This run uses the IHP SG13G2 PDK with a modified .lib file. The gates' delay, capacitance and power values were changed, so the results differ from those of the original IHP SG13G2. The other PDK files (.lef, .gds, wire RC) are unchanged.

$ cat src/rtl/rect_phys_pkg.sv
// Shared types and constants for the draggable-rectangle physics controller.
//   rect_state_t : controller mode (FOLLOW / FALL / RISE / REST)
//   pos_t        : integer pixel coordinate, 12 bits
//   ypos_fp_t    : fixed-point vertical position container. It is wide enough for a
//                  12-bit integer part, any FRAC_BITS up to 16, and headroom for adding
//                  a full-scale velocity without wrapping.
//   clamp_pos    : min() helper for pixel coordinates
package rect_phys_pkg;

    typedef enum logic [1:0] {
        FOLLOW = 2'd0,
        FALL   = 2'd1,
        RISE   = 2'd2,
        REST   = 2'd3
    } rect_state_t;

    localparam int POS_W = 12;
    localparam int YFP_W = 32;

    localparam int SCREEN_W_DEF = 800;
    localparam int SCREEN_H_DEF = 600;
    localparam int RECT_W_DEF   = 48;
    localparam int RECT_H_DEF   = 64;

    typedef logic [POS_W-1:0] pos_t;
    typedef logic [YFP_W-1:0] ypos_fp_t;

    function automatic pos_t clamp_pos(input pos_t v, input pos_t lim);
        return (v > lim) ? lim : v;
    endfunction

endpackage

$ cat src/rtl/rect_gravity_ctl_tick_gen.sv
// Free-running physics-tick prescaler.
//   i_clk  : clock
//   i_rst  : async active-high reset, clears the counter to 0
//   o_tick : high for exactly one cycle while the counter sits at DIV-1,
//            i.e. once every DIV cycles
module tick_gen #(
    parameter int DIV = 650000
) (
    input  logic i_clk,
    input  logic i_rst,
    output logic o_tick
);

    localparam int CNT_W = (DIV > 1) ? $clog2(DIV) : 1;
    localparam logic [CNT_W-1:0] LAST = CNT_W'(DIV - 1);

    logic [CNT_W-1:0] r_cnt;

    always_ff @(posedge i_clk or posedge i_rst) begin
        if (i_rst) begin
            r_cnt <= '0;
        end else if (r_cnt == LAST) begin
            r_cnt <= '0;
        end else begin
            r_cnt <= r_cnt + 1'b1;
        end
    end

    assign o_tick = (r_cnt == LAST);

endmodule

$ cat src/rtl/rect_gravity_ctl.sv
// Position controller for the draggable rectangle.
// While in FOLLOW the rectangle tracks the mouse, clamped so it stays on screen.
// A click (rising edge of the left button) drops it, and gravity then acts once per
// physics tick. On hitting the floor it bounces with its velocity halved, and it stops
// once the bounce is too weak. A click while airborne or resting grabs it back.
//   clk, rst           : clock, async active-high reset
//   mouse_left         : left button level (synchronous to clk)
//   mouse_x_position   : mouse x, px
//   mouse_y_position   : mouse y, px
//   xpos, ypos         : rectangle top-left corner, px
//   airborne           : high in FALL or RISE
//   dbg_state          : current controller state (rect_state_t encoding)
//   dbg_vel            : current velocity magnitude, FRAC units
module rect_gravity_ctl
    import rect_phys_pkg::*;
#(
    parameter int SCREEN_W     = SCREEN_W_DEF,
    parameter int SCREEN_H     = SCREEN_H_DEF,
    parameter int RECT_W       = RECT_W_DEF,
    parameter int RECT_H       = RECT_H_DEF,
    parameter int FRAC_BITS    = 8,
    parameter int VEL_W        = 20,
    parameter int GRAVITY      = 64,
    parameter int TICK_DIV     = 650000,
    parameter int BOUNCE_SHIFT = 1,
    parameter int REST_VEL     = 128
) (
    input  logic              clk,
    input  logic              rst,
    input  logic              mouse_left,
    input  logic [11:0]       mouse_x_position,
    input  logic [11:0]       mouse_y_position,
    output logic [11:0]       xpos,
    output logic [11:0]       ypos,
    output logic              airborne,
    output logic [1:0]        dbg_state,
    output logic [VEL_W-1:0]  dbg_vel
);

    localparam int FLOOR_PX = SCREEN_H - RECT_H;
    localparam int XMAX_PX  = SCREEN_W - RECT_W;

    localparam pos_t             FLOOR_POS = pos_t'(FLOOR_PX);
    localparam pos_t             XMAX_POS  = pos_t'(XMAX_PX);
    localparam ypos_fp_t         FLOOR_FP  = ypos_fp_t'(FLOOR_PX) << FRAC_BITS;
    localparam logic [VEL_W-1:0] GRAV_V    = VEL_W'(GRAVITY);
    localparam logic [VEL_W-1:0] REST_V    = VEL_W'(REST_VEL);

    rect_state_t      r_state;
    logic             r_btn_q;
    logic             r_airborne;
    pos_t             r_x;
    ypos_fp_t         r_y_fp;
    logic [VEL_W-1:0] r_vel;

    logic             w_tick;
    logic             w_click;
    logic [VEL_W:0]   w_vel_sum;
    logic [VEL_W-1:0] w_vel_up;
    logic [VEL_W-1:0] w_vel_bounce;
    logic [VEL_W-1:0] w_vel_dn;
    ypos_fp_t         w_vel_dn_fp;
    ypos_fp_t         w_y_down;
    ypos_fp_t         w_y_follow;

    tick_gen #(
        .DIV (TICK_DIV)
    ) u_tick_gen (
        .i_clk  (clk),
        .i_rst  (rst),
        .o_tick (w_tick)
    );

    assign w_click = mouse_left & ~r_btn_q;

    // Falling: the extra carry bit catches overflow so the velocity pins at all-ones
    // instead of wrapping.
    assign w_vel_sum    = {1'b0, r_vel} + {1'b0, GRAV_V};
    assign w_vel_up     = w_vel_sum[VEL_W] ? '1 : w_vel_sum[VEL_W-1:0];
    assign w_vel_bounce = w_vel_up >> BOUNCE_SHIFT;
    assign w_y_down     = r_y_fp + ypos_fp_t'(w_vel_up);

    // Rising: only used when r_vel > GRAVITY, so the subtraction cannot underflow.
    assign w_vel_dn    = r_vel - GRAV_V;
    assign w_vel_dn_fp = ypos_fp_t'(w_vel_dn);

    assign w_y_follow = ypos_fp_t'(clamp_pos(mouse_y_position, FLOOR_POS)) << FRAC_BITS;

    always_ff @(posedge clk or posedge rst) begin
        if (rst) begin
            r_state    <= FOLLOW;
            r_btn_q    <= 1'b0;
            r_airborne <= 1'b0;
            r_x        <= '0;
            r_y_fp     <= '0;
            r_vel      <= '0;
        end else begin
            r_btn_q <= mouse_left;
            case (r_state)
                FOLLOW: begin
                    if (w_click) begin
                        // Position is frozen at its current value on the drop cycle.
                        r_state    <= FALL;
                        r_airborne <= 1'b1;
                        r_vel      <= '0;
                    end else begin
                        r_x    <= clamp_pos(mouse_x_position, XMAX_POS);
                        r_y_fp <= w_y_follow;
                    end
                end
                FALL: begin
                    if (w_click) begin
                        r_state    <= FOLLOW;
                        r_airborne <= 1'b0;
                        r_vel      <= '0;
                    end else if (w_tick) begin
                        if (w_y_down >= FLOOR_FP) begin
                            r_y_fp <= FLOOR_FP;
                            if (w_vel_bounce < REST_V) begin
                                r_state    <= REST;
                                r_airborne <= 1'b0;
                                r_vel      <= '0;
                            end else begin
                                r_state <= RISE;
                                r_vel   <= w_vel_bounce;
                            end
                        end else begin
                            r_y_fp <= w_y_down;
                            r_vel  <= w_vel_up;
                        end
                    end
                end
                RISE: begin
                    if (w_click) begin
                        r_state    <= FOLLOW;
                        r_airborne <= 1'b0;
                        r_vel      <= '0;
                    end else if (w_tick) begin
                        if (r_vel <= GRAV_V) begin
                            // Apex: height holds for this tick, then the fall starts.
                            r_state <= FALL;
                            r_vel   <= '0;
                        end else if (r_y_fp <= w_vel_dn_fp) begin
                            // Ceiling: clamp to the top edge and start falling.
                            r_y_fp  <= '0;
                            r_state <= FALL;
                            r_vel   <= '0;
                        end else begin
                            r_y_fp <= r_y_fp - w_vel_dn_fp;
                            r_vel  <= w_vel_dn;
                        end
                    end
                end
                REST: begin
                    if (w_click) begin
                        r_state    <= FOLLOW;
                        r_airborne <= 1'b0;
                    end else begin
                        r_y_fp <= FLOOR_FP;
                    end
                    r_vel <= '0;
                end
                default: begin
                    r_state    <= FOLLOW;
                    r_airborne <= 1'b0;
                    r_vel      <= '0;
                end
            endcase
        end
    end

    assign xpos      = r_x;
    assign ypos      = r_y_fp[FRAC_BITS +: POS_W];
    assign airborne  = r_airborne;
    assign dbg_state = r_state;
    assign dbg_vel   = r_vel;

endmodule
$ cat config.mk
export PLATFORM = ihp-sg13g2
export DESIGN_NAME = rect_gravity_ctl
export DESIGN_NICKNAME = d
export VERILOG_FILES = /design/src/rtl/rect_phys_pkg.sv /design/src/rtl/rect_gravity_ctl_tick_gen.sv /design/src/rtl/rect_gravity_ctl.sv
export SDC_FILE = /design/constraint.sdc
export NUM_CORES = 1
export LEC_CHECK = 0
export BUFFER_PORTS_ARGS = -buffer_cell sg13g2_buf_2
export CORE_ASPECT_RATIO = 1.75
export CORE_MARGIN = 17
export CORE_UTILIZATION = 30
export DETAILED_ROUTE_END_ITERATION = 16
export LIB_FILES = /design/modified/sg13g2_stdcell_typ_1p20V_25C.lib
export SLEW_MARGIN = 20
export SYNTH_ARGS = -nofsm -noshare
export SYNTH_HDL_FRONTEND = slang
export SYNTH_HIERARCHICAL = 1
export SYNTH_SLANG_ARGS = --single-unit
$ cat constraint.sdc
create_clock -name clk -period 4.3 [get_ports clk]
set_clock_uncertainty 0.2 [all_clocks]
set_input_delay 0.215 -clock clk [delete_from_list [all_inputs] [get_ports clk]]
set_output_delay 0.215 -clock clk [all_outputs]
set_load 0.1 [all_outputs]
$ cat ihp-sg13g2_excerpts/config.mk
# Some lines of ihp-sg13g2/config.mk
# A value set with ?= is a default, which the design's own settings replace.
export DONT_USE_CELLS += \
sg13g2_lgcp_1 \
sg13g2_sighold \
sg13g2_slgcp_1 \
sg13g2_dfrbp_2
export MIN_ROUTING_LAYER    ?= Metal2
export MAX_ROUTING_LAYER    ?= Metal5
$ cat ihp-sg13g2_excerpts/tech.lef
# Some lines of ihp-sg13g2/lef/sg13g2_tech.lef
LAYER Metal1
  TYPE ROUTING ;
  DIRECTION HORIZONTAL ;
  PITCH 0.42 ;
  WIDTH 0.16 ;
END Metal1
LAYER Metal2
  TYPE ROUTING ;
  DIRECTION VERTICAL ;
  PITCH 0.48 ;
  WIDTH 0.20 ;
END Metal2
LAYER Metal3
  TYPE ROUTING ;
  DIRECTION HORIZONTAL ;
  PITCH 0.42 ;
  WIDTH 0.20 ;
END Metal3
LAYER Metal4
  TYPE ROUTING ;
  DIRECTION VERTICAL ;
  PITCH 0.48 ;
  WIDTH 0.20 ;
END Metal4
LAYER Metal5
  TYPE ROUTING ;
  DIRECTION HORIZONTAL ;
  PITCH 0.42 ;
  WIDTH 0.20 ;
END Metal5
# Some lines of ihp-sg13g2/lef/sg13g2_stdcell.lef
SITE CoreSite
  CLASS CORE ;
  SIZE 0.48 BY 3.78 ;
END CoreSite
$ cat ihp-sg13g2_excerpts/setRC.tcl
# Some lines of ihp-sg13g2/setRC.tcl
# Resistance in kohm and capacitance in pF, per um of wire. Final timing uses extracted values instead.
set_layer_rc -layer Metal2 -resistance 2.53519E-03 -capacitance 1.69121E-04
set_layer_rc -layer Metal3 -resistance 1.54329E-03 -capacitance 1.82832E-04
set_layer_rc -layer Metal4 -resistance 6.31424E-04 -capacitance 1.66454E-04
set_layer_rc -layer Metal5 -resistance 6.84051E-04 -capacitance 8.57431E-05
set_wire_rc -signal -resistance 2.07259E-03 -capacitance 1.73072E-04
set_wire_rc -clock -resistance 2.48603E-03 -capacitance 1.44812E-04
$ cat ihp-sg13g2_excerpts/modified/cells.lib
/* modified .lib: these are not the original PDK's values */
/* Excerpt of the modified library that the flow read. It holds, for a selection of cell families,
   the type with the most instances after synthesis (run 1). It also covers part of the worst setup
   path after synthesis (run 1). Delay tables are given for some arcs of that path, cut to the rows
   and columns near its slews and loads. Where several tables fit an arc's edges, the slowest sets
   its delay; tables that set no delay on this path are left out. The other tables are samples, cut
   to their first index points. Other cells, attributes and tables are omitted. */
/* /design/modified/sg13g2_stdcell_typ_1p20V_25C.lib (modified) */
library (sg13g2_stdcell_typ_1p20V_25C) {
  delay_model : table_lookup;
  capacitive_load_unit (1,pf);
  leakage_power_unit : "1pW";
  time_unit : "1ns";
  voltage_unit : "1V";
  nom_voltage : 1.2;
  power_lut_template (POWER_7x7ds1) {
    variable_1 : input_transition_time;
    variable_2 : total_output_net_capacitance;
  }
  lu_table_template (TIMING_DELAY_7x7ds1) {
    variable_1 : input_net_transition;
    variable_2 : total_output_net_capacitance;
  }
  power_lut_template (passive_POWER_7x1ds1) {
    variable_1 : input_transition_time;
  }
  cell (sg13g2_a21oi_1) {
    area : 9.072;
    cell_leakage_power : 215.217;
    pin (Y) {
      direction : "output";
      function : "!((A1*A2)+B1)";
    }
    pin (A1) {
      direction : "input";
      capacitance : 0.0029235;
      rise_capacitance : 0.00289634;
      fall_capacitance : 0.00295066;
    }
    pin (A2) {
      direction : "input";
      capacitance : 0.00295801;
      rise_capacitance : 0.00300295;
      fall_capacitance : 0.00291307;
    }
    pin (B1) {
      direction : "input";
      capacitance : 0.00279194;
      rise_capacitance : 0.00286034;
      fall_capacitance : 0.00272356;
    }
  }
  cell (sg13g2_a221oi_1) {
    area : 14.5152;
    pin (Y) {
      direction : "output";
      function : "!((A1*A2)+(B1*B2)+C1)";
      timing () {
        related_pin : "A2";
        timing_sense : negative_unate;
        timing_type : combinational;
        when : "(A1 * B1 * !B2 * !C1)";
        cell_rise (TIMING_DELAY_7x7ds1) {
          index_1 ("0.0186, 0.0966");
          index_2 ("0.001, 0.0234");
          values ( \
            "0.199283, 0.534709", \
            "0.250132, 0.587669" \
          );
        }
      }
    }
    pin (A1) {
      direction : "input";
      capacitance : 0.00287755;
      rise_capacitance : 0.00285301;
      fall_capacitance : 0.00290209;
    }
    pin (A2) {
      direction : "input";
      capacitance : 0.0029124;
      rise_capacitance : 0.00295924;
      fall_capacitance : 0.00286556;
    }
    pin (B1) {
      direction : "input";
      capacitance : 0.00283679;
      rise_capacitance : 0.00282872;
      fall_capacitance : 0.00284486;
    }
    pin (B2) {
      direction : "input";
      capacitance : 0.00292997;
      rise_capacitance : 0.00299269;
      fall_capacitance : 0.00286726;
    }
    pin (C1) {
      direction : "input";
      capacitance : 0.00277022;
      rise_capacitance : 0.00284537;
      fall_capacitance : 0.00269508;
    }
  }
  cell (sg13g2_and2_1) {
    area : 9.072;
    cell_leakage_power : 273.844;
    pin (X) {
      direction : "output";
      function : "(A*B)";
    }
    pin (A) {
      direction : "input";
      capacitance : 0.0033816;
      rise_capacitance : 0.00338401;
      fall_capacitance : 0.00337918;
    }
    pin (B) {
      direction : "input";
      capacitance : 0.00337304;
      rise_capacitance : 0.00344403;
      fall_capacitance : 0.00330204;
    }
  }
  cell (sg13g2_and3_2) {
    area : 12.7008;
    pin (X) {
      direction : "output";
      function : "(A*B*C)";
      timing () {
        related_pin : "B";
        timing_sense : positive_unate;
        timing_type : combinational;
        cell_fall (TIMING_DELAY_7x7ds1) {
          index_1 ("0.0186, 0.0966, 0.174");
          index_2 ("0.001, 0.0468, 0.078");
          values ( \
            "0.116663, 0.215268, 0.268462", \
            "0.176334, 0.276119, 0.329597", \
            "0.218999, 0.321873, 0.375677" \
          );
        }
      }
    }
    pin (A) {
      direction : "input";
      capacitance : 0.00339743;
      rise_capacitance : 0.00339247;
      fall_capacitance : 0.00340239;
    }
    pin (B) {
      direction : "input";
      capacitance : 0.00335687;
      rise_capacitance : 0.0034192;
      fall_capacitance : 0.00329453;
    }
    pin (C) {
      direction : "input";
      capacitance : 0.00336203;
      rise_capacitance : 0.00343933;
      fall_capacitance : 0.00328473;
    }
  }
  cell (sg13g2_buf_1) {
    area : 7.2576;
    cell_leakage_power : 247.11;
    pin (X) {
      direction : "output";
      function : "A";
    }
    pin (A) {
      direction : "input";
      capacitance : 0.00262553;
      rise_capacitance : 0.00265957;
      fall_capacitance : 0.0025915;
    }
  }
  cell (sg13g2_buf_4) {
    area : 14.5152;
    pin (X) {
      direction : "output";
      function : "A";
      timing () {
        related_pin : "A";
        timing_sense : positive_unate;
        timing_type : combinational;
        cell_fall (TIMING_DELAY_7x7ds1) {
          index_1 ("0.0186, 0.0966, 0.174, 0.3294");
          index_2 ("0.001, 0.0936");
          values ( \
            "0.102409, 0.207699", \
            "0.163746, 0.27069", \
            "0.204221, 0.314586", \
            "0.261816, 0.380126" \
          );
        }
      }
    }
    pin (A) {
      direction : "input";
      capacitance : 0.00429449;
      rise_capacitance : 0.00447667;
      fall_capacitance : 0.00411233;
    }
  }
  cell (sg13g2_dfrbpq_1) {
    area : 48.9888;
    cell_leakage_power : 566.673;
    pin (Q) {
      direction : "output";
      function : "IQ";
      timing () {
        related_pin : "CLK";
        timing_sense : non_unate;
        timing_type : rising_edge;
        cell_fall (TIMING_DELAY_7x7ds1) {
          index_1 ("0.0186, 0.0966");
          index_2 ("0.0648, 0.108, 0.18, 0.3");
          values ( \
            "0.397134, 0.523318, 0.733198, 1.08277", \
            "0.447085, 0.57307, 0.783559, 1.1325" \
          );
        }
      }
    }
    pin (CLK) {
      direction : "input";
      capacitance : 0.00312974;
      rise_capacitance : 0.00335537;
      fall_capacitance : 0.0028665;
      internal_power () {
        rise_power (passive_POWER_7x1ds1) {
          index_1 ("0.0186, 0.0966, 0.174");
          values ( \
            "0.0119305, 0.0115133, 0.0115419" \
          );
        }
      }
    }
    pin (D) {
      direction : "input";
      capacitance : 0.00160417;
      rise_capacitance : 0.00159277;
      fall_capacitance : 0.00161558;
    }
    pin (RESET_B) {
      direction : "input";
      capacitance : 0.00574793;
      rise_capacitance : 0.00575915;
      fall_capacitance : 0.00573857;
    }
    ff (IQ,IQN) {
      clear : "RESET_B'";
      clocked_on : "CLK";
      next_state : "D";
    }
  }
  cell (sg13g2_inv_1) {
    area : 5.4432;
    cell_leakage_power : 95.7649;
    pin (Y) {
      direction : "output";
      function : "!(A)";
      timing () {
        related_pin : "A";
        timing_sense : negative_unate;
        timing_type : combinational;
        cell_rise (TIMING_DELAY_7x7ds1) {
          index_1 ("0.0186, 0.0966");
          index_2 ("0.001, 0.0234");
          values ( \
            "0.0213873, 0.0882928", \
            "0.0414267, 0.132474" \
          );
        }
      }
    }
    pin (A) {
      direction : "input";
      capacitance : 0.00275275;
      rise_capacitance : 0.00280243;
      fall_capacitance : 0.00270308;
    }
  }
  cell (sg13g2_mux2_1) {
    area : 18.144;
    cell_leakage_power : 440.947;
    pin (X) {
      direction : "output";
      function : "(!S*A0)+(S*A1)";
      timing () {
        related_pin : "A0";
        timing_sense : positive_unate;
        timing_type : combinational;
        cell_rise (TIMING_DELAY_7x7ds1) {
          index_1 ("0.0186, 0.0966, 0.174");
          index_2 ("0.001, 0.0234, 0.039");
          values ( \
            "0.0886492, 0.167891, 0.2177", \
            "0.128499, 0.208114, 0.258031", \
            "0.155616, 0.236233, 0.286311" \
          );
        }
      }
    }
    pin (A0) {
      direction : "input";
      capacitance : 0.0030308;
      rise_capacitance : 0.00307708;
      fall_capacitance : 0.00298451;
    }
    pin (A1) {
      direction : "input";
      capacitance : 0.00314422;
      rise_capacitance : 0.00319032;
      fall_capacitance : 0.00309813;
    }
    pin (S) {
      direction : "input";
      capacitance : 0.00550484;
      rise_capacitance : 0.00555528;
      fall_capacitance : 0.00545439;
    }
  }
  cell (sg13g2_nand2_1) {
    area : 7.2576;
    cell_leakage_power : 154.367;
    pin (Y) {
      direction : "output";
      function : "!(A*B)";
    }
    pin (A) {
      direction : "input";
      capacitance : 0.00251076;
      rise_capacitance : 0.00254705;
      fall_capacitance : 0.00247447;
    }
    pin (B) {
      direction : "input";
      capacitance : 0.00259096;
      rise_capacitance : 0.00269355;
      fall_capacitance : 0.00248837;
    }
  }
  cell (sg13g2_nand3b_1) {
    area : 12.7008;
    pin (Y) {
      direction : "output";
      function : "!(!A_N*B*C)";
      timing () {
        related_pin : "C";
        timing_sense : negative_unate;
        timing_type : combinational;
        cell_fall (TIMING_DELAY_7x7ds1) {
          index_1 ("0.0186, 0.0966, 0.174");
          index_2 ("0.001, 0.0234");
          values ( \
            "0.10782, 0.351397", \
            "0.152547, 0.406242", \
            "0.182455, 0.45292" \
          );
        }
      }
    }
    pin (A_N) {
      direction : "input";
      capacitance : 0.00193363;
      rise_capacitance : 0.00195969;
      fall_capacitance : 0.00190755;
    }
    pin (B) {
      direction : "input";
      capacitance : 0.00258659;
      rise_capacitance : 0.00267855;
      fall_capacitance : 0.00249462;
    }
    pin (C) {
      direction : "input";
      capacitance : 0.00260116;
      rise_capacitance : 0.0027067;
      fall_capacitance : 0.00249562;
    }
  }
  cell (sg13g2_nor2_1) {
    area : 7.2576;
    cell_leakage_power : 117.751;
    pin (Y) {
      direction : "output";
      function : "!(A+B)";
    }
    pin (A) {
      direction : "input";
      capacitance : 0.00282783;
      rise_capacitance : 0.00280133;
      fall_capacitance : 0.00285434;
    }
    pin (B) {
      direction : "input";
      capacitance : 0.00271473;
      rise_capacitance : 0.00278328;
      fall_capacitance : 0.00264617;
    }
  }
  cell (sg13g2_nor2_2) {
    area : 10.8864;
    pin (Y) {
      direction : "output";
      function : "!(A+B)";
      timing () {
        related_pin : "B";
        timing_sense : negative_unate;
        timing_type : combinational;
        cell_rise (TIMING_DELAY_7x7ds1) {
          index_1 ("0.0186, 0.0966, 0.174");
          index_2 ("0.001, 0.0234, 0.039");
          values ( \
            "0.0316821, 0.101304, 0.147874", \
            "0.0526166, 0.135907, 0.183524", \
            "0.0633889, 0.164845, 0.216674" \
          );
        }
      }
    }
    pin (A) {
      direction : "input";
      capacitance : 0.00539709;
      rise_capacitance : 0.00535457;
      fall_capacitance : 0.00543961;
    }
    pin (B) {
      direction : "input";
      capacitance : 0.00521202;
      rise_capacitance : 0.00534854;
      fall_capacitance : 0.00507548;
    }
  }
  cell (sg13g2_o21ai_1) {
    area : 9.072;
    cell_leakage_power : 187.427;
    pin (Y) {
      direction : "output";
      function : "!((A1+A2)*B1)";
      timing () {
        related_pin : "A1";
        timing_sense : negative_unate;
        timing_type : combinational;
        cell_fall (TIMING_DELAY_7x7ds1) {
          index_1 ("0.3294, 0.6408");
          index_2 ("0.001, 0.0234");
          values ( \
            "0.121502, 0.277458", \
            "0.149975, 0.358019" \
          );
        }
      }
      internal_power () {
        related_pin : "B1";
        rise_power (POWER_7x7ds1) {
          index_1 ("0.0186, 0.0966, 0.174");
          index_2 ("0.001, 0.0234");
          values ( \
            "0.00136365, 0.00177718", \
            "0.00124016, 0.00158713", \
            "0.00135955, 0.00147065" \
          );
        }
      }
    }
    pin (A1) {
      direction : "input";
      capacitance : 0.00323669;
      rise_capacitance : 0.00332561;
      fall_capacitance : 0.00314776;
    }
    pin (A2) {
      direction : "input";
      capacitance : 0.00320698;
      rise_capacitance : 0.00338644;
      fall_capacitance : 0.00302751;
    }
    pin (B1) {
      direction : "input";
      capacitance : 0.00308124;
      rise_capacitance : 0.00316764;
      fall_capacitance : 0.00299485;
    }
  }
  cell (sg13g2_or2_1) {
    area : 9.072;
    cell_leakage_power : 278.046;
    pin (X) {
      direction : "output";
      function : "(A+B)";
    }
    pin (A) {
      direction : "input";
      capacitance : 0.00246875;
      rise_capacitance : 0.0024593;
      fall_capacitance : 0.00247819;
    }
    pin (B) {
      direction : "input";
      capacitance : 0.00229712;
      rise_capacitance : 0.00234896;
      fall_capacitance : 0.00224527;
    }
  }
  cell (sg13g2_or4_1) {
    area : 14.5152;
    pin (X) {
      direction : "output";
      function : "(A+B+C+D)";
      timing () {
        related_pin : "A";
        timing_sense : positive_unate;
        timing_type : combinational;
        cell_fall (TIMING_DELAY_7x7ds1) {
          index_1 ("0.0186, 0.0966");
          index_2 ("0.001, 0.0234, 0.039");
          values ( \
            "0.28694, 0.42087, 0.484107", \
            "0.327265, 0.461162, 0.525507" \
          );
        }
      }
    }
    pin (A) {
      direction : "input";
      capacitance : 0.00258785;
      rise_capacitance : 0.00260102;
      fall_capacitance : 0.00257468;
    }
    pin (B) {
      direction : "input";
      capacitance : 0.00249715;
      rise_capacitance : 0.00253225;
      fall_capacitance : 0.00246206;
    }
    pin (C) {
      direction : "input";
      capacitance : 0.00246439;
      rise_capacitance : 0.00251537;
      fall_capacitance : 0.00241342;
    }
    pin (D) {
      direction : "input";
      capacitance : 0.00238229;
      rise_capacitance : 0.00248657;
      fall_capacitance : 0.00227801;
    }
  }
  cell (sg13g2_tielo) {
    area : 7.2576;
    cell_leakage_power : 89.0859;
    pin (L_LO) {
      direction : "output";
      function : "0";
    }
  }
  cell (sg13g2_xnor2_1) {
    area : 14.5152;
    cell_leakage_power : 377.848;
    pin (Y) {
      direction : "output";
      function : "!(A^B)";
      timing () {
        related_pin : "B";
        timing_sense : non_unate;
        timing_type : combinational;
        cell_fall (TIMING_DELAY_7x7ds1) {
          index_1 ("0.0186, 0.0966");
          index_2 ("0.001, 0.0234");
          values ( \
            "0.0529835, 0.17405", \
            "0.0857639, 0.22043" \
          );
        }
      }
      internal_power () {
        related_pin : "B";
        rise_power (POWER_7x7ds1) {
          index_1 ("0.0186, 0.0966, 0.174");
          index_2 ("0.001, 0.0234");
          values ( \
            "0.00652282, 0.00649571", \
            "0.00624633, 0.0063756", \
            "0.0062509, 0.00638703" \
          );
        }
      }
    }
    pin (A) {
      direction : "input";
      capacitance : 0.00607153;
      rise_capacitance : 0.00610738;
      fall_capacitance : 0.00603569;
    }
    pin (B) {
      direction : "input";
      capacitance : 0.00549537;
      rise_capacitance : 0.00551838;
      fall_capacitance : 0.00547237;
    }
  }
}
(results with the modified .lib)
* Use of the excerpt's cells after synthesis (run 1)
Cells by type:
- o21ai_1 | number 156, total area 1415.2 um^2
- a21oi_1 | number 95, total area 861.8 um^2
- nand2_1 | number 95, total area 689.5 um^2
- nor2_1 | number 93, total area 675.0 um^2
- dfrbpq_1 | number 86, total area 4213.0 um^2
- buf_1 | number 73, total area 529.8 um^2
- inv_1 | number 63, total area 342.9 um^2
- xnor2_1 | number 62, total area 899.9 um^2
- a221oi_1 | number 36, total area 522.5 um^2
- and2_1 | number 34, total area 308.4 um^2
- mux2_1 | number 22, total area 399.2 um^2
- buf_4 | number 22, total area 319.3 um^2
- or2_1 | number 20, total area 181.4 um^2
- nand3b_1 | number 11, total area 139.7 um^2
- nor2_2 | number 8, total area 87.1 um^2
- or4_1 | number 6, total area 87.1 um^2
- and3_2 | number 1, total area 12.7 um^2
- tielo | number 1, total area 7.3 um^2
- types not in the excerpt (20) | number 404, total area 4557.9 um^2
- all cells | number 1288, total area 16249.9 um^2

* Cell delays on the worst setup path before layout (run 1)
OpenSTA, ideal clock, no wires.
Launch: path kind register -> register, launch clock arrival 0.0000 ns
Arcs:
- dfrbpq_1 | pins CLK to Q, edge in and out rise to fall, input slew 0.0000 ns, fanout 2, load capacitance 0.1098 pF, arc delay 0.5166 ns
- buf_8 | pins A to X, edge in and out fall to fall, input slew 0.4442 ns, fanout 10, load capacitance 0.0297 pF, arc delay 0.3127 ns
- or4_1 | pins A to X, edge in and out fall to fall, input slew 0.0731 ns, fanout 1, load capacitance 0.0041 pF, arc delay 0.3337 ns
- buf_4 | pins A to X, edge in and out fall to fall, input slew 0.0839 ns, fanout 7, load capacitance 0.0264 pF, arc delay 0.1830 ns
- nor2_2 | pins B to Y, edge in and out fall to rise, input slew 0.0603 ns, fanout 2, load capacitance 0.0085 pF, arc delay 0.0686 ns
- xnor2_1 | pins B to Y, edge in and out rise to fall, input slew 0.0609 ns, fanout 6, load capacitance 0.0226 pF, arc delay 0.1944 ns
- a21o_1 | pins A2 to X, edge in and out fall to fall, input slew 0.1916 ns, fanout 1, load capacitance 0.0029 pF, arc delay 0.2735 ns
- a221oi_1 | pins B2 to Y, edge in and out fall to rise, input slew 0.0499 ns, fanout 3, load capacitance 0.0067 pF, arc delay 0.2856 ns
- nand3b_1 | pins A_N to Y, edge in and out rise to rise, input slew 0.2636 ns, fanout 1, load capacitance 0.0027 pF, arc delay 0.2365 ns
- nand3_1 | pins B to Y, edge in and out rise to fall, input slew 0.0848 ns, fanout 1, load capacitance 0.0041 pF, arc delay 0.1703 ns
- buf_4 | pins A to X, edge in and out fall to fall, input slew 0.1238 ns, fanout 6, load capacitance 0.0193 pF, arc delay 0.1994 ns
- a221oi_1 | pins A2 to Y, edge in and out fall to rise, input slew 0.0548 ns, fanout 4, load capacitance 0.0122 pF, arc delay 0.3919 ns
- o21ai_1 | pins A1 to Y, edge in and out rise to fall, input slew 0.3746 ns, fanout 1, load capacitance 0.0041 pF, arc delay 0.1484 ns
- buf_4 | pins A to X, edge in and out fall to fall, input slew 0.0946 ns, fanout 5, load capacitance 0.0137 pF, arc delay 0.1768 ns
- and3_2 | pins B to X, edge in and out fall to fall, input slew 0.0462 ns, fanout 1, load capacitance 0.0098 pF, arc delay 0.1567 ns
- buf_8 | pins A to X, edge in and out fall to fall, input slew 0.0528 ns, fanout 7, load capacitance 0.0220 pF, arc delay 0.1423 ns
- nor2_2 | pins B to Y, edge in and out fall to rise, input slew 0.0409 ns, fanout 1, load capacitance 0.0101 pF, arc delay 0.0676 ns
- buf_8 | pins A to X, edge in and out rise to rise, input slew 0.0645 ns, fanout 9, load capacitance 0.0265 pF, arc delay 0.1447 ns
- nand3b_1 | pins C to Y, edge in and out rise to fall, input slew 0.0471 ns, fanout 1, load capacitance 0.0041 pF, arc delay 0.1585 ns
- buf_4 | pins A to X, edge in and out fall to fall, input slew 0.1256 ns, fanout 8, load capacitance 0.0244 pF, arc delay 0.2063 ns
- or3_1 | pins B to X, edge in and out fall to fall, input slew 0.0607 ns, fanout 1, load capacitance 0.0025 pF, arc delay 0.2283 ns
- nand3_1 | pins A to Y, edge in and out fall to rise, input slew 0.0538 ns, fanout 1, load capacitance 0.0016 pF, arc delay 0.0684 ns
End of the path: data arrival time 4.6642 ns, required time 3.9179 ns, path slack -0.7463 ns

(results with the modified .lib)
==> results_dict.tcl, run 1 <==
set metrics [dict create \
    relSlewSlack 0.725 \
    status "complete, but fails checks" \
    die_w_um 210 \
    p_int_mw 4.62 \
    place_congestion 0.616 \
    numCtsBuffers 17 \
    place_worst_setup_slack_ps -1180 \
    diodes 0 \
    drt_iter0_drc 1042 \
    path_max_fanout 7 \
    fp.dieH_um 342 \
    finish.net_count 1776 \
    seqPwrFrac 0.187 \
    port-buffer-count 71 \
    insertion_delay_ps 410 \
    track_usage 0.0932 \
    io_pins 74 \
    slowest_stage "a221oi_1" \
    fin_total_pwr_mw 8.84 \
    antenna_found_initial 0 \
    worst_hold_path.endpoint "r_y_fp[10]$_DFFE_PP0P_" \
    worstReg2RegStart "dbg_vel[7]$_DFFE_PP0P_" \
    drv_fanout 1 \
    synth_ff_type "dfrbpq_1" \
    syn_avg_cell_area_um2 12.6 \
    tightest_slew_ps 689 \
    drc 0 \
    post_drt_wl_per_cell_um 29.2 \
    firstDrtPassIters 5 \
    critPathLaunchType "register" \
    yosysSeqAreaShare 0.259 \
    final_cell_mix "416 x buf_1, 156 x o21ai_1, 126 x buf_2, 90 x nor2_1, 85 x nand2_1" \
    p_comb_frac 0.707 \
    worst_r2r_endpoint "r_y_fp[16]$_DFFE_PP0P_" \
    failed_checks "fanout limit, setup timing" \
    grt_pass1_vias 10500 \
    drive_gt1_frac 0.148 \
    area_delta_synth_final_pct 28.8 \
    fp.coreArea_um2 53000 \
    htreeDepth 4 \
    fin_crit_sh 1.22 \
    taps 0 \
    r2r_slack_ps -950 \
    final_common_cell "buf_1" \
    setup_viol 55 \
    multi_input_area_um2 10400 \
    layout_min_cycle_time_ps 5250 \
    power.density_nw_per_um2 422 \
    hpwlAfterDp_um 41300 \
    ys_ff_latch 86 \
    drv_cap 0 \
    fill_cells 3448 \
    p_sw_frac 0.477 \
    dieArea_um2 71800 \
    syn_inst 1288 \
    critical_path_required_ps 4340 \
    clockBufferDepth 2 \
    num_rows 80 \
    wl_um 51300 \
    p_leak_nw 3350 \
    r2r_cells 20 \
    final_max_slew_viol_count 0 \
    arrival_ps 5290 \
    root_buffer "buf_16" \
    vias_per_cell 6.65 \
    path_cells "nand4_1 -> buf_4 -> buf_8 -> buf_1 -> nor3_2 -> buf_2 -> and3_1 -> or2_1 -> and3_1 -> a22oi_1 -> and3_1 -> a221oi_1 -> nand4_1 -> a221oi_1 -> buf_1 -> nand4_1 -> buf_2 -> a21oi_2 -> a21oi_2 -> o21ai_1" \
    setup_ws_ps -954 \
    cts_tree "built" \
    fmax_ghz 0.190 \
    cpPeakStageDelay_ps 470 \
    p_switching_mw 4.22 \
    ir_drop_mv 10.5 \
    via_count 11700 \
    fin_tns_setup_ps -40010 \
    holdPathStages 3 \
    path_clk_slew_ps 50 \
    regArea_um2 4230 \
    synthesis.area_um2 16300 \
    rsz0062_at_grt "true" \
    criticalPathCategory "reg -> reg" \
    min_path_type "in -> reg" \
    cts.sinks 86 \
    start_util 0.307 \
    ys_warn_count 4 \
    path_buf_inv 6 \
    cp-end-kind "register" \
    grt_pass1_wl_um 75900 \
    grt_max_degree 17 \
    overflow 0 \
    holdWs_ps 59.0 \
    ys_types 38 \
    ant_nets 0 \
    cpLargestDelayFamily "simple AND/OR/NAND/NOR gates" \
    hold_violations 0 \
    hold_start "mouse_y_position[2]" \
    clockPowerShare 0.106 \
]
==> logic make-up after synthesis <==
family | share of synthesized area
flops | 0.259
simple gates | 0.306
xor+xnor | 0.0724
buf+inv | 0.109
compound gates | 0.228
mux | 0.0246
other cells | 0.000447
==> state kept, by name (all words and copies together), names as in the netlist <==
register,count
airborne,1
dbg_state,2
dbg_vel,20
r_btn_q,1
r_y_fp,32
u_tick_gen/r_cnt,20
xpos,10
==> what timing repair did <==
| action | 4_1_cts | 5_1_grt |
|---|---|---|
| endpoints found under the hold margin | 11 | 0 |
| hold buffers | 13 | 0 |
| setup endpoints to repair | 55 | 55 |
| pin swaps | 60 | 38 |
| setup buffers | 76 | 16 |
| gates resized for setup | 51 | 30 |
==> cells in the mapped netlist, drive strengths merged (19+ instances only) <==
cell type  count  share of area
xnor2         62          0.055
a21oi        104          0.061
nand3         45          0.025
a21o          23          0.018
or2           20          0.011
nor2b         34          0.019
buf          137          0.088
dfrbpq        86           0.26
mux2          22          0.025
nor2         101          0.047
nor3          55          0.033
nand2b        45          0.026
o21ai        156          0.087
nand2         95          0.042
xor2          19          0.017
and2          34          0.019
nand4         22          0.015
a22oi         44          0.029
nor4          23          0.019
a221oi        36          0.032
inv           63          0.021
==> power groups by stage <==
stage | registers (mW) | logic [mW] | clock network (mW)
final | 1.65 | 6.25 | 0.936
after floorplan | 1.94 | 3.46 | 0
after CTS | 1.65 | 5.81 | 0.944
after detailed placement | 1.66 | 5.38 | 0
after global placement | 1.66 | 5.32 | 0
after global routing | 1.67 | 6.75 | 0.976
==> layer usage <==
layer	vias to the layer above	global-route usage	wire (µm)	share of wire
Metal1	5513	-	-	-
Metal2	5273	0.260	25100	0.49
Metal3	896	0.105	16800	0.33
Metal4	9	0.0303	9260	0.18
Metal5	-	0	56	0.0011
==> area by class of cell <==
| type | instances | share of cell area |
|---|---|---|
| tie cells | 2 | 0.000694 |
| flip-flops and latches | 86 | 0.202 |
| inverters | 63 | 0.0164 |
| multi-input cells | 1001 | 0.498 |
| repair buffers | 578 | 0.242 |
| clock buffers | 27 | 0.0412 |
==> worst min-delay path, cell delays in order <==
cell,delay (ps)
buf_2,120
a221oi_1,150
o21ai_1,100
==> metrics by stage <==
stage          utilization  cells  area [µm²]
2_1_floorplan            -   1289       16400
3_3_place_gp         0.354   1628       18800
3_5_place_dp         0.354   1628       18800
4_1_cts              0.389   1742       20600
5_1_grt              0.395   1757       20900
6_report             0.395   1757       20900
==> worst max path at each step <==
stage | slack [ps] | startpoint | cells past startpoint | endpoint
floorplan | -660 | dbg_vel[6]$_DFFE_PP0P_ | 21 | r_y_fp[7]$_DFFE_PP0P_
global placement | -1030 | dbg_vel[19]$_DFFE_PP0P_ | 16 | dbg_vel[11]$_DFFE_PP0P_
detailed placement | -1180 | dbg_vel[19]$_DFFE_PP0P_ | 16 | dbg_vel[11]$_DFFE_PP0P_
CTS | -810 | dbg_vel[8]$_DFFE_PP0P_ | 19 | dbg_vel[6]$_DFFE_PP0P_
global route | -1260 | dbg_vel[7]$_DFFE_PP0P_ | 20 | dbg_vel[6]$_DFFE_PP0P_
finish | -950 | dbg_vel[7]$_DFFE_PP0P_ | 20 | r_y_fp[16]$_DFFE_PP0P_
Note: power is estimated with default switching activity, not from simulation.
==> inputs of run 2 (changes only) <==
--- a/config.mk
+++ b/config.mk
@@ -5,6 +5,8 @@
 export SDC_FILE = /design/constraint.sdc
 export NUM_CORES = 1
 export LEC_CHECK = 0
+export ABC_AREA = 1
+export ABC_CLOCK_PERIOD_IN_PS = 4300
 export BUFFER_PORTS_ARGS = -buffer_cell sg13g2_buf_2
 export CORE_ASPECT_RATIO = 1.75
 export CORE_MARGIN = 17
(results with the modified .lib)
==> run 2 against run 1 <==
The flow still finishes with violations (fanout limit, setup timing). Cell area down 11%. Maximum frequency increased by 6.6%. Clock power rose by 0.6%. Count of clock-buffer cells in the layout unchanged. Global-route usage fell by 1.1 points. Routed wire length fell by 24%. First-iteration DRC count fell by 31%. Power is 21% lower. Sequential power hardly changed. Critical path depth rose by 18. Sequential share of layout area rose by 2.4 points.
==> results_dict.tcl, run 2 <==
set metrics [dict create \
    port-buffer-count 71 \
    rsz0062_at_grt "true" \
    fin_total_pwr_mw 6.98 \
    wl_metal3_um 13000 \
    relSlewSlack 0.793 \
    numCtsBuffers 17 \
    synthesis.area_um2 14100 \
    fp.coreArea_um2 46400 \
    firstDrtPassIters 6 \
    via_count 9340 \
    drv_cap 0 \
    num_rows 75 \
    fmax_ghz 0.203 \
    cpMostUsedCell "nor3_2" \
    grt_pass1_vias 8758 \
    layout_min_cycle_time_ps 4930 \
    syn_inst 1285 \
    drv_fanout 1 \
    p_leak_nw 2840 \
    holdWs_ps 55.7 \
    numPlacedInstances 1557 \
    synth_common_cells "462 x nor2_1, 229 x inv_1, 122 x nor3_1, 86 x dfrbpq_1, 72 x nor2b_1" \
    ant_nets 0 \
    root_buffer "buf_16" \
    place_congestion 0.519 \
    min_path_type "in -> reg" \
    clockBufferDepth 2 \
    power.density_nw_per_um2 374 \
    insertion_delay_ps 420 \
    post_drt_wl_per_cell_um 23.3 \
    path_max_fanout 8 \
    regMostFlops "r_y_fp" \
    fin_crit_sh 1.15 \
    diodes 0 \
    post_dp_cell_area_um2 16300 \
    area_delta_synth_final_pct 32.1 \
    slowest_stage "dfrbpq_2" \
    antenna_found_initial 0 \
    final_max_slew_viol_count 0 \
    taps 0 \
    failed_checks "fanout limit, setup timing" \
    dieArea_um2 63600 \
    synth.most_common_cell "nor2_1" \
    setup_viol 41 \
    dr_wl_metal4_um 4480 \
    finish.net_count 1685 \
    tightest_slew_ps 518 \
    ys_types 33 \
    synth_ff_type "dfrbpq_1" \
    cts.sinks 86 \
    grt_pass1_wl_um 59500 \
    ir_drop_mv 3.57 \
    io_pins 74 \
    ys_ff_latch 86 \
    yosysSeqAreaShare 0.298 \
    drt_iter0_drc 722 \
    final_common_cell "nor2_1" \
    cts_tree "built" \
    synth_largest_area_cell "dfrbpq_1" \
    overflow 0 \
    final_cell_mix "426 x nor2_1, 274 x buf_1, 224 x inv_1, 105 x nor3_1, 95 x buf_2" \
    htreeDepth 4 \
    largest_register_ffs 32 \
    final_core_util 0.402 \
    drc 0 \
    track_usage 0.0826 \
    status "complete, but fails checks" \
    hpwlAfterDp_um 30700 \
    ys_warn_count 4 \
    fin_cells 1666 \
    ys_top_cells_by_area "dfrbpq_1 30%, nor2_1 24%, inv_1 8.8%, nor3_1 7.8%, nor2b_1 4.6%" \
    wl_um 38900 \
    syn_avg_cell_area_um2 11.0 \
    fin_tns_setup_ps -21100 \
    vias_per_cell 5.61 \
    start_util 0.304 \
    fp.dieH_um 321 \
    final_area_um2 18700 \
    die_w_um 198 \
    arrival_ps 5000 \
    synth_top_area_share 0.298 \
    place_worst_setup_slack_ps -483 \
    hold_violations 0 \
    wl_metal2_um 21400 \
    path_clk_slew_ps 50 \
    grt_max_degree 17 \
    critPathLaunchType "register" \
    cp-end-kind "register" \
    criticalPathCategory "reg -> reg" \
    drive_gt1_frac 0.202 \
    setup_ws_ps -631 \
    cpPeakStageDelay_ps 260 \
    critical_path_required_ps 4370 \
]
[run 2: changes by cell type after synthesis, sizes merged, moves of 31 or more]
| cell | previous run | this run |
|---|---|---|
| nor2 | 101 | 501 |
| inv | 63 | 243 |
| o21ai | 156 | 12 |
| buf | 137 | 40 |
| nor3 | 55 | 148 |
| nand2 | 95 | 20 |
| a21oi | 104 | 55 |
| nor2b | 34 | 83 |
| xnor2 | 62 | 17 |
| nand2b | 45 | 2 |
| nand3 | 45 | 3 |
| a221oi | 36 | 1 |
| and2 | 34 | 3 |
[run 2: logic make-up after synthesis]
family	Yosys count	synth area share
AND/OR/NAND/NOR	810	0.494
XOR/XNOR	21	0.0216
buffers and inverters	285	0.130
AO/OA/AOI/OAI	82	0.0556
other	1	0.000514
flip-flops	86	0.298
[run 2: power by group]
part           switching, mW  internal (mW)
sequential             0.147           1.53
clock                  0.313          0.626
combinational           2.80           1.55
total                   3.26           3.71
[run 2: routing by layer]
| metal | global-route usage | share of wire | up-vias |
|---|---|---|---|
| Metal1 | - | - | 4809 |
| Metal2 | 0.234 | 0.55 | 4133 |
| Metal3 | 0.0976 | 0.33 | 396 |
| Metal4 | 0.0150 | 0.12 | 2 |
| Metal5 | 0 | 0.00021 | - |
[run 2: final cells by class]
| cell class | instances | area (µm²) |
|---|---|---|
| fill | 3040 | 27700 |
| sequential | 86 | 4220 |
| timing repair buffer | 395 | 3610 |
| clock buffer | 27 | 862 |
| tie | 2 | 14.5 |
| inverter | 243 | 1380 |
| multi-input combinational | 913 | 8570 |
[run 2: repair_timing]
action / in CTS / in global routing
gates cloned: 0 / 0
gates resized for setup: 42 / 92
hold buffers: 13 / 2
hold endpoints to repair: 11 / 2
setup endpoints to repair: 55 / 55
pin swaps: 6 / 36
setup buffers: 61 / 19
[run 2: worst paths after layout]
| kind | from | to | cells past startpoint | slack [ps] |
|---|---|---|---|---|
| hold / removal | mouse_y_position[2] | r_y_fp[10]$_DFFE_PP0P_ | 5 | 60 |
| min in group asynchronous | rst | u_tick_gen/r_cnt[3]$_DFF_PP0_ | 2 | 110 |
| setup / recovery | dbg_vel[6]$_DFFE_PP0P_ | dbg_vel[11]$_DFFE_PP0P_ | 38 | -630 |
| max in group asynchronous | rst | dbg_vel[14]$_DFFE_PP0P_ | 4 | 2540 |
| setup reg to reg | dbg_vel[6]$_DFFE_PP0P_ | dbg_vel[11]$_DFFE_PP0P_ | 38 | -630 |
| hold reg to reg | u_tick_gen/r_cnt[0]$_DFF_PP0_ | u_tick_gen/r_cnt[0]$_DFF_PP0_ | 1 | 170 |
[run 2: critical path: cells and delay by family (launching register included)]
kind	cells	cell delay [ps]
AOI/OAI and AO/OA	1	170
buffers and inverters	7	1000
DFF	1	260
and+or+nand+nor	30	3150
